**config.mk**
```make
export PLATFORM = ihp-sg13g2
export DESIGN_NAME = dac_serial_tx
export DESIGN_NICKNAME = d
export VERILOG_FILES = /design/src/rtl/dac_serial_tx.sv
export SDC_FILE = /design/constraint.sdc
export NUM_CORES = 1
export LEC_CHECK = 0
export ABC_CLOCK_PERIOD_IN_PS = 4140
export BUFFER_PORTS_ARGS = -buffer_cell sg13g2_buf_1
export CAP_MARGIN = 20
export CORE_MARGIN = 22
export CORE_UTILIZATION = 50
export CTS_BUF_LIST = sg13g2_buf_4 sg13g2_buf_8
export DETAILED_ROUTE_END_ITERATION = 16
export HOLD_SLACK_MARGIN = 0.12
export PLACE_DENSITY = 0.71
export SLEW_MARGIN = 20
export SYNTH_ARGS = -nofsm -noshare
export SYNTH_HDL_FRONTEND = slang
export SYNTH_SLANG_ARGS = --single-unit
```
**constraint.sdc**
```tcl
create_clock -name clk -period 4.14 [get_ports clk]
set_input_delay 0.828 -clock clk [delete_from_list [all_inputs] [get_ports clk]]
set_output_delay 0.828 -clock clk [all_outputs]
set_load 0.02 [all_outputs]
```
**src/rtl/dac_serial_tx.sv**
```systemverilog
// Serial DAC frame transmitter: on each tick, snapshots N_CH channel words and shifts
// each enabled channel out MSB-first as {address, data}, then pulses soc.
module dac_serial_tx #(
  parameter int DATA_W    = 16,
  parameter int N_CH      = 2,
  parameter int CH_ADDR_W = 2,
  parameter int GAP_CYC   = 1,
  parameter int SOC_LEN   = 1
) (
  input  logic                   clk,
  input  logic                   rst,
  input  logic                   tick,
  input  logic [N_CH*DATA_W-1:0] data_in,
  input  logic [N_CH-1:0]        ch_en,
  output logic                   si_en,
  output logic                   sdo,
  output logic                   cs_n,
  output logic                   soc,
  output logic                   busy,
  output logic                   done,
  output logic                   overrun
);

  localparam int F        = CH_ADDR_W + DATA_W;
  localparam int BIT_W    = $clog2(F);
  localparam int CH_W     = (N_CH > 1) ? $clog2(N_CH) : 1;
  localparam int WAIT_MAX = (GAP_CYC > SOC_LEN) ? GAP_CYC : SOC_LEN;
  localparam int WAIT_W   = (WAIT_MAX > 1) ? $clog2(WAIT_MAX) : 1;

  localparam logic [BIT_W-1:0]  BIT_TOP = BIT_W'(F - 1);
  localparam logic [WAIT_W-1:0] GAP_TOP = WAIT_W'(GAP_CYC - 1);
  localparam logic [WAIT_W-1:0] SOC_TOP = WAIT_W'(SOC_LEN - 1);

  typedef enum logic [1:0] {
    IDLE  = 2'd0,
    SHIFT = 2'd1,
    GAP   = 2'd2,
    SOC   = 2'd3
  } state_t;

  state_t                 state_r, state_s;
  logic [BIT_W-1:0]       bit_cnt_r, bit_cnt_s;
  logic [WAIT_W-1:0]      wait_cnt_r, wait_cnt_s;
  logic [CH_W-1:0]        ch_r, ch_s;
  logic [N_CH*DATA_W-1:0] data_r, data_s;
  logic [N_CH-1:0]        en_r, en_s;
  logic [CH_W:0]          first_s, next_s;
  logic [DATA_W-1:0]      word_s;
  logic [F-1:0]           frame_s;
  logic                   si_en_s, sdo_s, cs_n_s, soc_s, busy_s, done_s, overrun_s;

  // Lowest enabled channel with index >= start; MSB of the result flags a hit.
  function automatic logic [CH_W:0] find_ch(input logic [N_CH-1:0] en, input int start);
    logic [CH_W:0] r;
    r = '0;
    for (int i = N_CH - 1; i >= 0; i--) begin
      r = (en[i] && (i >= start)) ? {1'b1, CH_W'(i)} : r;
    end
    return r;
  endfunction

  // Next-state logic; outputs are derived from the next state so they register in step with it.
  always_comb begin
    state_s    = state_r;
    bit_cnt_s  = bit_cnt_r;
    wait_cnt_s = wait_cnt_r;
    ch_s       = ch_r;
    data_s     = data_r;
    en_s       = en_r;
    done_s     = 1'b0;
    overrun_s  = tick && (state_r != IDLE);
    first_s    = find_ch(ch_en, 0);
    next_s     = find_ch(en_r, int'(ch_r) + 1);

    case (state_r)
      IDLE: begin
        if (tick) begin
          data_s = data_in;
          en_s   = ch_en;
          if (first_s[CH_W]) begin
            state_s   = SHIFT;
            ch_s      = first_s[CH_W-1:0];
            bit_cnt_s = BIT_TOP;
          end else begin
            done_s = 1'b1;
          end
        end else begin
          state_s = IDLE;
        end
      end
      SHIFT: begin
        if (bit_cnt_r == '0) begin
          state_s    = GAP;
          wait_cnt_s = GAP_TOP;
        end else begin
          bit_cnt_s = bit_cnt_r - BIT_W'(1);
        end
      end
      GAP: begin
        if (wait_cnt_r == '0) begin
          if (next_s[CH_W]) begin
            state_s   = SHIFT;
            ch_s      = next_s[CH_W-1:0];
            bit_cnt_s = BIT_TOP;
          end else begin
            state_s    = SOC;
            wait_cnt_s = SOC_TOP;
          end
        end else begin
          wait_cnt_s = wait_cnt_r - WAIT_W'(1);
        end
      end
      SOC: begin
        if (wait_cnt_r == '0) begin
          state_s = IDLE;
          done_s  = 1'b1;
        end else begin
          wait_cnt_s = wait_cnt_r - WAIT_W'(1);
        end
      end
      default: begin
        state_s = IDLE;
      end
    endcase

    // Frame word comes from the next holding value so the first bit is valid on entry to SHIFT.
    word_s  = data_s[ch_s*DATA_W +: DATA_W];
    frame_s = {CH_ADDR_W'(ch_s), word_s};
    si_en_s = (state_s == SHIFT);
    cs_n_s  = !si_en_s;
    soc_s   = (state_s == SOC);
    busy_s  = (state_s != IDLE);
    sdo_s   = si_en_s ? frame_s[bit_cnt_s] : 1'b0;
  end

  // State, holding registers and registered outputs.
  always_ff @(posedge clk) begin
    if (rst) begin
      state_r    <= IDLE;
      bit_cnt_r  <= '0;
      wait_cnt_r <= '0;
      ch_r       <= '0;
      data_r     <= '0;
      en_r       <= '0;
      si_en      <= 1'b0;
      sdo        <= 1'b0;
      cs_n       <= 1'b1;
      soc        <= 1'b0;
      busy       <= 1'b0;
      done       <= 1'b0;
      overrun    <= 1'b0;
    end else begin
      state_r    <= state_s;
      bit_cnt_r  <= bit_cnt_s;
      wait_cnt_r <= wait_cnt_s;
      ch_r       <= ch_s;
      data_r     <= data_s;
      en_r       <= en_s;
      si_en      <= si_en_s;
      sdo        <= sdo_s;
      cs_n       <= cs_n_s;
      soc        <= soc_s;
      busy       <= busy_s;
      done       <= done_s;
      overrun    <= overrun_s;
    end
  end

endmodule

```
# After elaboration in Yosys (flattened, before gate mapping)
# Index checks and enable logic that the tools add are counted.
# word_totals
ff_bits	50
output_inout_bits	7
# classes
n_addsub	3
n_lt_le_gt_ge	3
n_eq_ne	6
shift	1
n_mux	33
n_bitwise	1
n_reduce_logical	13
# ops
op	n
$mux W32	2
$shiftx A32 B6 Y16	1
$mux W5	5
$mux W2	10
$pmux W5 S3	1
$mux W1	10
$pmux W2 S4	1
$eq A2 B2 Y1 const B	3
$lt A5 B6 Y1 const B	1
$pmux W1 S2	3
$reduce_bool A2 Y1	3
$bmux W1 S5	1
$logic_not A5 Y1	1
$sub A5 B1 Y5 const B	1
$eq A2 B1 Y1 const B	2
$ge A1 B2 Y1 const A	2
$reduce_and A2 Y1	2
$reduce_or A2 Y1	2
$logic_and A1 B1 Y1	3
$add A1 B1 Y2 const B	1
$logic_not A2 Y1	1
$ne A2 B2 Y1 const B	1
$logic_not A1 Y1	1
$not A1 Y1	1
$sub A1 B1 Y1 const B	1

# Logic depth before layout (Yosys ltp)
# Gate-level depths: netlist of the first run.
# depth
word_depth	11
ltp_mapped	10
depth_no_buf	8

# Worst setup path after synthesis of the first run
# OpenSTA, ideal clock, no wires.
# synth_timing
path_type	in2reg
start	in ch_en[1]
end	reg sdo
setup_ps	122
arrival_ps	1853
setup_slack_ps	2165
cell_stages	9
path_cell_list	o21ai_1 > nand3_1 > nand4_1 > buf_4 > mux4_1 > mux2_1 > a22oi_1 > and3_1 > o21ai_1
# synth_between
elab_chain_cells	8
elab_cells_between_ends	17
classes_between	eq/ne: 1; shift: 1; mux: 13; bitwise: 1; reduce/logical: 1
# synth_lines
element	line	source
from (decl)	14	input logic [N_CH-1:0] ch_en,
$mux W2 * (2 in a row)	57	r = (en[i] && (i >= start)) ? {1'b1, CH_W'(i)} : r;
$mux W1 / $mux W2 (equally long branches)	80	if (first_s[CH_W]) begin
$mux W1 / $mux W2 (equally long branches)	77	if (tick) begin
$pmux W1 S2 / $pmux W2 S4 (equally long branches)	75	case (state_r)
$shiftx A32 B6 Y16 / $eq A2 B1 Y1 (equally long branches)	127, 129	
$bmux W1 S5 / $not A1 Y1 (equally long branches)	--	
$mux W1 (not written as such) / $reduce_or A2 Y1 (equally long branches)	--	
to (signal assigned)	160	sdo <= sdo_s;
to (decl)	16	output logic sdo,
# Mark *: on every way between the ends. The rest lies on a longest branch, timed or not. The select of a mux whose other input is x is not followed.
# A chain may end at the register's enable or synchronous reset.

# Worst setup path in the final report of the first run
# layout_timing
start	in tick
end	reg sdo
# layout_between
elab_chain_cells	5
elab_cells_between_ends	14
classes_between	eq/ne: 1; shift: 1; mux: 10; bitwise: 1; reduce/logical: 1
# layout_lines
element	line	source
from (decl)	12	input logic tick,
$mux W1, or another cell as far along	77	
$pmux W1 S2, or another cell as far along	75	
$shiftx A32 B6 Y16 / $eq A2 B1 Y1 (equally long branches)	127, 129	
$bmux W1 S5 / $not A1 Y1 (equally long branches)	--	
$mux W1 (not written as such) / $reduce_or A2 Y1 (equally long branches)	--	
# Parallel ways exist; a longest one is shown, timed or not. The select of a mux whose other input is x is not followed.

==> flow_metrics.env, run 1 <==
export IMPL_status="completed"
export IMPL_grt_start_max_net_pins=9
export IMPL_yosys_warnings=1
export IMPL_crit_type="input pin to flip-flop"
export IMPL_hold_violations=0
export IMPL_max_cap_violations=0
export IMPL_p_leak_uw=0.268
export IMPL_yosysMostFrequentCell="nand2_1"
export IMPL_fin_setup_tns_ns=0
export IMPL_row_count=26
export IMPL_fin_ws_ns=1.56
export IMPL_gp_congestion=0.507
export IMPL_peakVddDrop_mv=6.89
export IMPL_io_buffers=43
export IMPL_worstHoldPathCells=2
export IMPL_worstHoldStart="data_r[15]"
export IMPL_regMostFlops="data_r"
export IMPL_cts_path_max_buffers=2
export IMPL_first_pass_iters=4
export IMPL_post_route_period_util=0.623
export IMPL_numCtsBuffers=9
export IMPL_synth_top_area_share=0.472
export IMPL_wl_metal2_um=5340
export IMPL_synthCells=299
export IMPL_dieWidth_um=144
export IMPL_arrival_ns=2.68
export IMPL_critical_path_max_stage_delay_ns=0.64
export IMPL_gr_total_overflow=0
export IMPL_diodes=0
export IMPL_drive_gt1_frac=0.0324
export IMPL_dp_cells=392
export IMPL_ios=44
export IMPL_worstPathMaxFanout=8
export IMPL_wl_per_cell_um=23.5
export IMPL_min_path_type="flip-flop to flip-flop"
export IMPL_clock_sinks=48
export IMPL_synth_top_cell_by_area="dfrbpq_1"
export IMPL_rsz0062_at_grt="false"
export IMPL_cp_end_kind="flip-flop"
export IMPL_top_regs="data_r (32), bit_cnt_r (5), state_r (2)"
export IMPL_clk_pin_slew_worst_paths_ns=0.04
export IMPL_cts_hold_buf=0
export IMPL_synth_area_sq_um=4980
export IMPL_wl_um=9430
export IMPL_initial_core_util=0.510
export IMPL_final_nets=440
export IMPL_holdPathEnd="data_r[15]"
export IMPL_taps=0
export IMPL_required_ns=4.24
export IMPL_synth_ff_type="dfrbpq_1"
export IMPL_antenna_found_initial=0
export IMPL_r2r_cells=10
export IMPL_ys_seq_elements=48
export IMPL_drv_fanout=0
export IMPL_htree_num_levels=3
export IMPL_cts_resized=0
export IMPL_ant_nets=0
export IMPL_max_freq_mhz=388
export IMPL_grt_pass1_vias=2408
export IMPL_critical_path_slowest_cell="a221oi_1"
export IMPL_drc=0
export IMPL_synth_seq_area_share=0.472
export IMPL_core_sq_um=9770
export IMPL_wl_metal3_um=3620
export IMPL_final_setup_viol_count=0
export IMPL_min_period_ns=2.58
export IMPL_finClkSkew_ns=0.00646
export IMPL_area_delta_synth_final_pct=15.3
export IMPL_topRoutingLayerUsed="Metal4"
export IMPL_powerDensity_nw_per_um2=199
export IMPL_largest_reg_flops=32
export IMPL_fin_cells=401
export IMPL_wl_metal4_um=480
export IMPL_die_area_sq_um=20700
export IMPL_vias=2356
export IMPL_clk_latency_ns=0.23
export IMPL_ys_types=31
export IMPL_vias_per_cell=5.88
export IMPL_cp_start_kind="input pin"
export IMPL_drv_slew=0
export IMPL_ys_top_cells_by_count="nand2_1 (72), dfrbpq_1 (48), a21oi_1 (36), inv_1 (20), mux4_1 (14)"
export IMPL_synth_area_top_cells="dfrbpq_1 (47%), mux4_1 (11%), nand2_1 (10%)"
export IMPL_reg2reg_from="state_r[1]"
export IMPL_crit_chain="buf_1, o21ai_1, a221oi_1, buf_1, mux2_1, a221oi_1, a221oi_1, and3_1, o21ai_1"
export IMPL_tightest_slew_ns=0.742
export IMPL_maxSlewHeadroom=0.704
export IMPL_drt_iter0_drc=168
export IMPL_cts_setup_buffers=0
export IMPL_die_y_um=144
export IMPL_r2r_slack_ns=1.80
export IMPL_fin_util=0.588
export IMPL_cts_tree="done"
export IMPL_dpl_hpwl_um=7540
export IMPL_rr_endpoint="sdo"
export IMPL_grt_total_usage=0.0660
export IMPL_syn_area_per_cell_sq_um=16.7
export IMPL_path_common_cell="a221oi_1"
export IMPL_place_ws_ns=1.34
export IMPL_grt_pass1_wl_um=15000
export IMPL_cts_root_buf="buf_4"
## power breakdown
group	switching (uW)	internal [uW]
Clock	97.6	79.9
Combinational	139	115
Sequential	19.5	689
Total	256	884
## per-layer routing
layer   up-vias  GRT usage
Metal5        -          0
Metal2     1041      0.187
Metal3       72     0.0879
Metal1     1243          -
Metal4        0    0.00232
## cell families after synthesis
family                 after synthesis  synth area share
multiplexers                        20             0.129
flip-flops                          48             0.472
buffers and inverters               40            0.0601
AO/OA/AOI/OAI                       58             0.117
AND/OR/NAND/NOR                    132             0.221
other                                1           0.00146
## how the worst max path moves through the flow
stage / startpoint / endpoint / slack [ns] / cells past startpoint
final: tick / sdo / 1.56 / 9
after global routing: tick / sdo / 1.45 / 9
after floorplan: ch_en[1] / sdo / 2.17 / 9
after CTS: ch_en[1] / sdo / 1.57 / 9
after global placement: ch_en[1] / sdo / 1.42 / 9
after detailed placement: tick / sdo / 1.34 / 9
## layout by cell type (no fill, tap or decap), types with 3 or more instances in the layout
cell      netlist  final
and2_1          7      7
buf_4           3      9
nand2_1        72     72
nor2b_1         6      6
dfrbpq_1       48     48
nand3_1         5      5
mux2_1          6      6
a22oi_1         5      5
nand2b_1        6      6
inv_1          20     20
nor3_1          7      7
o21ai_1         8      8
nor4_1          3      3
tiehi           1     48
nand4_1         3      3
buf_1          12     66
a21oi_1        36     36
mux4_1         14     14
a221oi_1        7      7
nor2_1         13     13
## critical path, delay by kind of cell
family	cells	cell delay [ns]
muxes	1	0.22
buffers and inverters	2	0.44
and+or+nand+nor	1	0.09
AOI/OAI and AO/OA	5	1.10
## cell type report
| cell class | instances | area [sq um] |
|---|---|---|
| Clock buffer | 9 | 131 |
| Fill cell | 553 | 4020 |
| Inverter | 20 | 109 |
| Multi-Input combinational cell | 210 | 2330 |
| Sequential cell | 48 | 2350 |
| Tie cell | 48 | 348 |
| Timing Repair Buffer | 66 | 479 |
## metrics by stage
step,instance area [sq um],power (uW),hold WS [ns]
after floorplan,5330,908,0.277
after global placement,5610,965,0.287
after detailed placement,5610,967,0.293
after CTS,5740,1140,0.305
after global routing,5740,1190,0.313
final,5740,1140,0.303
Note: power is estimated with default switching activity, not from simulation.
==> run 2: changes to the inputs <==
ABC_CLOCK_PERIOD_IN_PS = 2600   (was 4140)
clock period = 2.6 ns   (was 4.14 ns; I/O delays follow)
==> run 2 against run 1 <==
  * Die area stayed put
  * Total power is 59% higher
  * Via count is 4.2% lower
  * Sequential share of layout area is 0.18 points lower
  * Sequential power is 59% higher
  * Clock-buffer cell count stayed put
  * First-iteration DRC count is 33% lower
  * Largest cell class unchanged
  * Largest power group unchanged
==> flow_metrics.env, run 2 (synthesized netlist as in run 1, its figures left out) <==
export IMPL_topRoutingLayerUsed="Metal4"
export IMPL_required_ns=2.72
export IMPL_clk_pin_slew_worst_paths_ns=0.05
export IMPL_regMostFlops="data_r"
export IMPL_drc=0
export IMPL_rr_endpoint="sdo"
export IMPL_vias=2256
export IMPL_numCtsBuffers=9
export IMPL_gr_total_overflow=0
export IMPL_worstHoldStart="data_r[17]"
export IMPL_die_y_um=144
export IMPL_ios=44
export IMPL_critPathLaunch="state_r[1]"
export IMPL_io_buffers=43
export IMPL_finClkSkew_ns=0.00370
export IMPL_dieWidth_um=144
export IMPL_clock_sinks=48
export IMPL_critical_path_slowest_cell="mux4_1"
export IMPL_top_regs="data_r (32), bit_cnt_r (5), state_r (2)"
export IMPL_final_setup_viol_count=0
export IMPL_row_count=26
export IMPL_arrival_ns=2.17
export IMPL_powerDensity_nw_per_um2=313
export IMPL_ant_nets=0
export IMPL_area_delta_synth_final_pct=15.8
export IMPL_reg2reg_from="state_r[1]"
export IMPL_min_period_ns=2.06
export IMPL_tightest_slew_ns=0.476
export IMPL_r2r_slack_ns=0.54
export IMPL_cts_tree="done"
export IMPL_cts_path_max_buffers=2
export IMPL_wl_metal3_um=3630
export IMPL_htree_num_levels=3
export IMPL_peakVddDrop_mv=2.26
export IMPL_path_common_cell="buf_1"
export IMPL_wl_metal2_um=5150
export IMPL_diodes=0
export IMPL_fin_setup_tns_ns=0
export IMPL_worstPathMaxFanout=8
export IMPL_path_buf_inv=4
export IMPL_core_sq_um=9770
export IMPL_drt_iter0_drc=112
export IMPL_mostFrequentLayoutCells="nand2_1 (72), buf_1 (67), dfrbpq_1 (48), tiehi (48), a21oi_1 (36)"
export IMPL_dpl_hpwl_um=7280
export IMPL_cts_resized=0
export IMPL_wl_per_cell_um=22.1
export IMPL_path_depth=11
export IMPL_wl_metal4_um=149
export IMPL_status="completed"
export IMPL_rsz0062_at_grt="false"
export IMPL_r2r_cells=11
export IMPL_drive_gt1_frac=0.0371
export IMPL_hold_violations=0
export IMPL_vias_per_cell=5.58
export IMPL_drv_slew=0
export IMPL_grt_pass1_vias=2322
export IMPL_max_freq_mhz=486
export IMPL_drv_fanout=0
export IMPL_worstHoldPathCells=2
export IMPL_antenna_found_initial=0
export IMPL_final_common_cell="nand2_1"
export IMPL_critical_path_max_stage_delay_ns=0.27
export IMPL_initial_core_util=0.510
export IMPL_grt_total_usage=0.0627
export IMPL_first_pass_iters=4
export IMPL_cp_end_kind="flip-flop"
export IMPL_max_cap_violations=0
export IMPL_grt_start_max_net_pins=9
export IMPL_taps=0
export IMPL_clk_latency_ns=0.23
export IMPL_die_area_sq_um=20700
export IMPL_largest_reg_flops=32
export IMPL_holdPathEnd="data_r[17]"
export IMPL_min_path_type="flip-flop to flip-flop"
export IMPL_maxSlewHeadroom=0.810
export IMPL_gp_congestion=0.509
export IMPL_p_leak_uw=0.265
export IMPL_fillers=556
export IMPL_grt_pass1_wl_um=14400
export IMPL_cts_hold_buf=0
export IMPL_crit_chain="buf_1, nor2_2, and2_1, buf_1, buf_1, buf_1, mux4_1, a22oi_1, nand3_1, nand4_1, o21ai_1"
export IMPL_wl_um=8930
export IMPL_cts_setup_buffers=0
export IMPL_final_nets=443
export IMPL_total_power_uw=1810
export IMPL_cts_root_buf="buf_4"
export IMPL_crit_type="flip-flop to flip-flop"
export IMPL_cp_start_kind="flip-flop"
export IMPL_post_route_period_util=0.791
export IMPL_crit_family="buffers and inverters"
==> run 2: cell types whose count changed in the layout (fill, tap and decap cells not counted) <==
cell	previous run	this run
buf_1	66	67
buf_2	0	2
==> run 2: worst register-to-register path, stage by stage, from the launching register on <==
cell and delay, ns:
dfrbpq_1 0.22, buf_1 0.16, nor2_2 0.15, and2_1 0.17
buf_1 0.22, buf_1 0.23, buf_1 0.21, mux4_1 0.27
a22oi_1 0.09, nand3_1 0.09, nand4_1 0.07, o21ai_1 0.06
==> run 2: cell type report <==
type,instances,area (sq um),share of cell area
tie,48,348,0.0604
inverter,20,109,0.0189
multi-input combinational,210,2330,0.403
clock buffer,9,131,0.0226
sequential,48,2350,0.408
timing repair buffer,69,504,0.0874
==> run 2: worst max-delay path by stage <==
stage | endpoint
after floorplan | sdo
after global placement | sdo
after detailed placement | sdo
after CTS | sdo
after global routing | sdo
final | sdo
==> run 2: routing by layer <==
metal | vias up | global-route usage
Metal2 | 976 | 0.174
Metal4 | 0 | 0
Metal3 | 38 | 0.0880
Metal1 | 1242 | -
Metal5 | - | 0
==> run 2: where the power goes <==
group          total [uW]  internal [uW]  switching, uW
Combinational         400            184            216
Clock                 281            127            153
Sequential           1130           1100           30.4
Total                1810           1410            399
==> run 2: stage by stage <==
stage	hold slack, ns	cell area (sq um)	setup WS [ns]	std cells	util
6_report	0.305	5770	0.544	404	0.591
4_1_cts	0.310	5770	0.531	404	0.591
3_5_place_dp	0.291	5640	0.387	395	0.577
2_1_floorplan	0.277	5330	0.933	346	-
3_3_place_gp	0.285	5640	0.436	395	0.577
5_1_grt	0.324	5770	0.382	404	0.591
==> run 3: changes to the inputs <==
ABC_CLOCK_PERIOD_IN_PS = 2100   (was 2600)
clock period = 2.1 ns   (was 2.6 ns; I/O delays follow)
==> run 3 against run 2 <==
  * Sequential power rose by 24%
  * Sequential share of layout area fell by 0.12 points
  * Register-to-register slack got worse by 0.29 ns
  * Clock skew fell by 0.0013 ns
  * Clock-buffer cell count did not move
  * Combinational power rose by 24%
  * Total power rose by 24%
  * Largest cell class unchanged
  * Largest power group unchanged
==> flow_metrics.env, run 3 (synthesized netlist as in run 1, its figures left out) <==
export IMPL_design_area_sq_um=5790
export IMPL_dp_cells=396
export IMPL_cp_start_kind="flip-flop"
export IMPL_cts_resized=0
export IMPL_vias=2298
export IMPL_wl_per_cell_um=22.4
export IMPL_htree_num_levels=3
export IMPL_drv_fanout=0
export IMPL_final_common_cell="nand2_1"
export IMPL_use_metal3=0.0866
export IMPL_r2r_cells=11
export IMPL_grt_use_metal2=0.176
export IMPL_largest_reg_flops=32
export IMPL_grt_total_usage=0.0628
export IMPL_drc=0
export IMPL_mostFrequentLayoutCells="nand2_1 (72), buf_1 (66), dfrbpq_1 (48), tiehi (48), a21oi_1 (36)"
export IMPL_wl_um=9080
export IMPL_cts_root_buf="buf_4"
export IMPL_dieWidth_um=144
export IMPL_diodes=0
export IMPL_numCtsBuffers=9
export IMPL_grt_pass1_vias=2240
export IMPL_rsz0062_at_grt="false"
export IMPL_ant_nets=0
export IMPL_min_path_type="flip-flop to flip-flop"
export IMPL_wl_metal4_um=152
export IMPL_grt_start_max_net_pins=9
export IMPL_initial_core_util=0.510
export IMPL_finClkSkew_ns=0.00244
export IMPL_cts_tree="done"
export IMPL_use_metal4=0
export IMPL_final_setup_viol_count=0
export IMPL_fin_setup_tns_ns=0
export IMPL_drive_gt1_frac=0.0420
export IMPL_worstHoldPathCells=2
export IMPL_vias_per_cell=5.67
export IMPL_post_route_period_util=0.880
export IMPL_dpl_cell_area_sq_um=5660
export IMPL_die_y_um=144
export IMPL_regMostFlops="data_r"
export IMPL_dpl_hpwl_um=7350
export IMPL_drt_iter0_drc=119
export IMPL_maxSlewHeadroom=0.861
export IMPL_wl_metal3_um=3710
export IMPL_clk_pin_slew_worst_paths_ns=0.04
export IMPL_fin_cells=405
export IMPL_max_freq_mhz=541
export IMPL_max_cap_violations=0
export IMPL_total_power_uw=2250
export IMPL_powerDensity_nw_per_um2=388
export IMPL_antenna_found_initial=0
export IMPL_fillers=545
export IMPL_min_period_ns=1.85
export IMPL_core_sq_um=9770
export IMPL_clock_sinks=48
export IMPL_ios=44
export IMPL_taps=0
export IMPL_cp_end_kind="flip-flop"
export IMPL_grt_pass1_wl_um=14000
export IMPL_drv_slew=0
export IMPL_crit_type="flip-flop to flip-flop"
export IMPL_p_leak_uw=0.267
export IMPL_peakVddDrop_mv=2.87
export IMPL_row_count=26
export IMPL_io_buffers=43
export IMPL_cts_setup_buffers=0
export IMPL_gr_total_overflow=0
export IMPL_clk_latency_ns=0.23
export IMPL_gp_congestion=0.506
export IMPL_tightest_slew_ns=0.349
export IMPL_die_area_sq_um=20700
export IMPL_hold_violations=0
export IMPL_wl_metal2_um=5220
export IMPL_cts_path_max_buffers=2
export IMPL_top_usage_layer="Metal2"
export IMPL_top_regs="data_r (32), bit_cnt_r (5), state_r (2)"
export IMPL_holdWs_ns=0.302
export IMPL_arrival_ns=1.97
export IMPL_required_ns=2.22
export IMPL_cts_hold_buf=0
export IMPL_first_pass_iters=4
export IMPL_final_nets=444
export IMPL_worstPathMaxFanout=8
export IMPL_area_delta_synth_final_pct=16.1
export IMPL_status="completed"
-- run 3: area by class of cell --
class	count	area (sq um)	area share
Sequential cell	48	2350	0.406
Inverter	20	109	0.0188
Timing Repair Buffer	70	521	0.0900
Multi-Input combinational cell	210	2330	0.402
Clock buffer	9	131	0.0226
Tie cell	48	348	0.0602
-- run 3: final timing paths --
| path | startpoint | end | slack (ns) |
|---|---|---|---|
| worst max-delay path | state_r[1] | sdo | 0.25 |
| worst min register to register | data_r[8] | data_r[8] | 0.30 |
| worst min-delay path | data_r[8] | data_r[8] | 0.30 |
| worst max register to register | state_r[1] | sdo | 0.25 |
-- run 3: critical path, cell delays in order, from the launching register on --
cell and delay, ns:
dfrbpq_1 0.24, buf_1 0.15, inv_1 0.12, o21ai_1 0.10
a221oi_1 0.19, buf_2 0.18, buf_2 0.18, mux2_1 0.19
mux2_1 0.11, a22oi_1 0.07, and3_1 0.14, o21ai_1 0.05
-- run 3: routing by layer --
metal	up-vias	part of all wire
Metal5	-	0
Metal4	0	0.017
Metal3	36	0.41
Metal2	1014	0.58
Metal1	1248	-
-- run 3: metrics by stage --
step                 util  worst slack, ns
global placement    0.579            0.227
CTS                 0.593            0.265
floorplan               -            0.533
detailed placement  0.579            0.184
global route        0.593            0.131
finish              0.593            0.252
-- run 3: power by group --
group | switching (uW) | total [uW] | internal [uW]
registers | 38.7 | 1400 | 1360
clock network | 193 | 351 | 158
logic | 268 | 498 | 230
total | 499 | 2250 | 1750
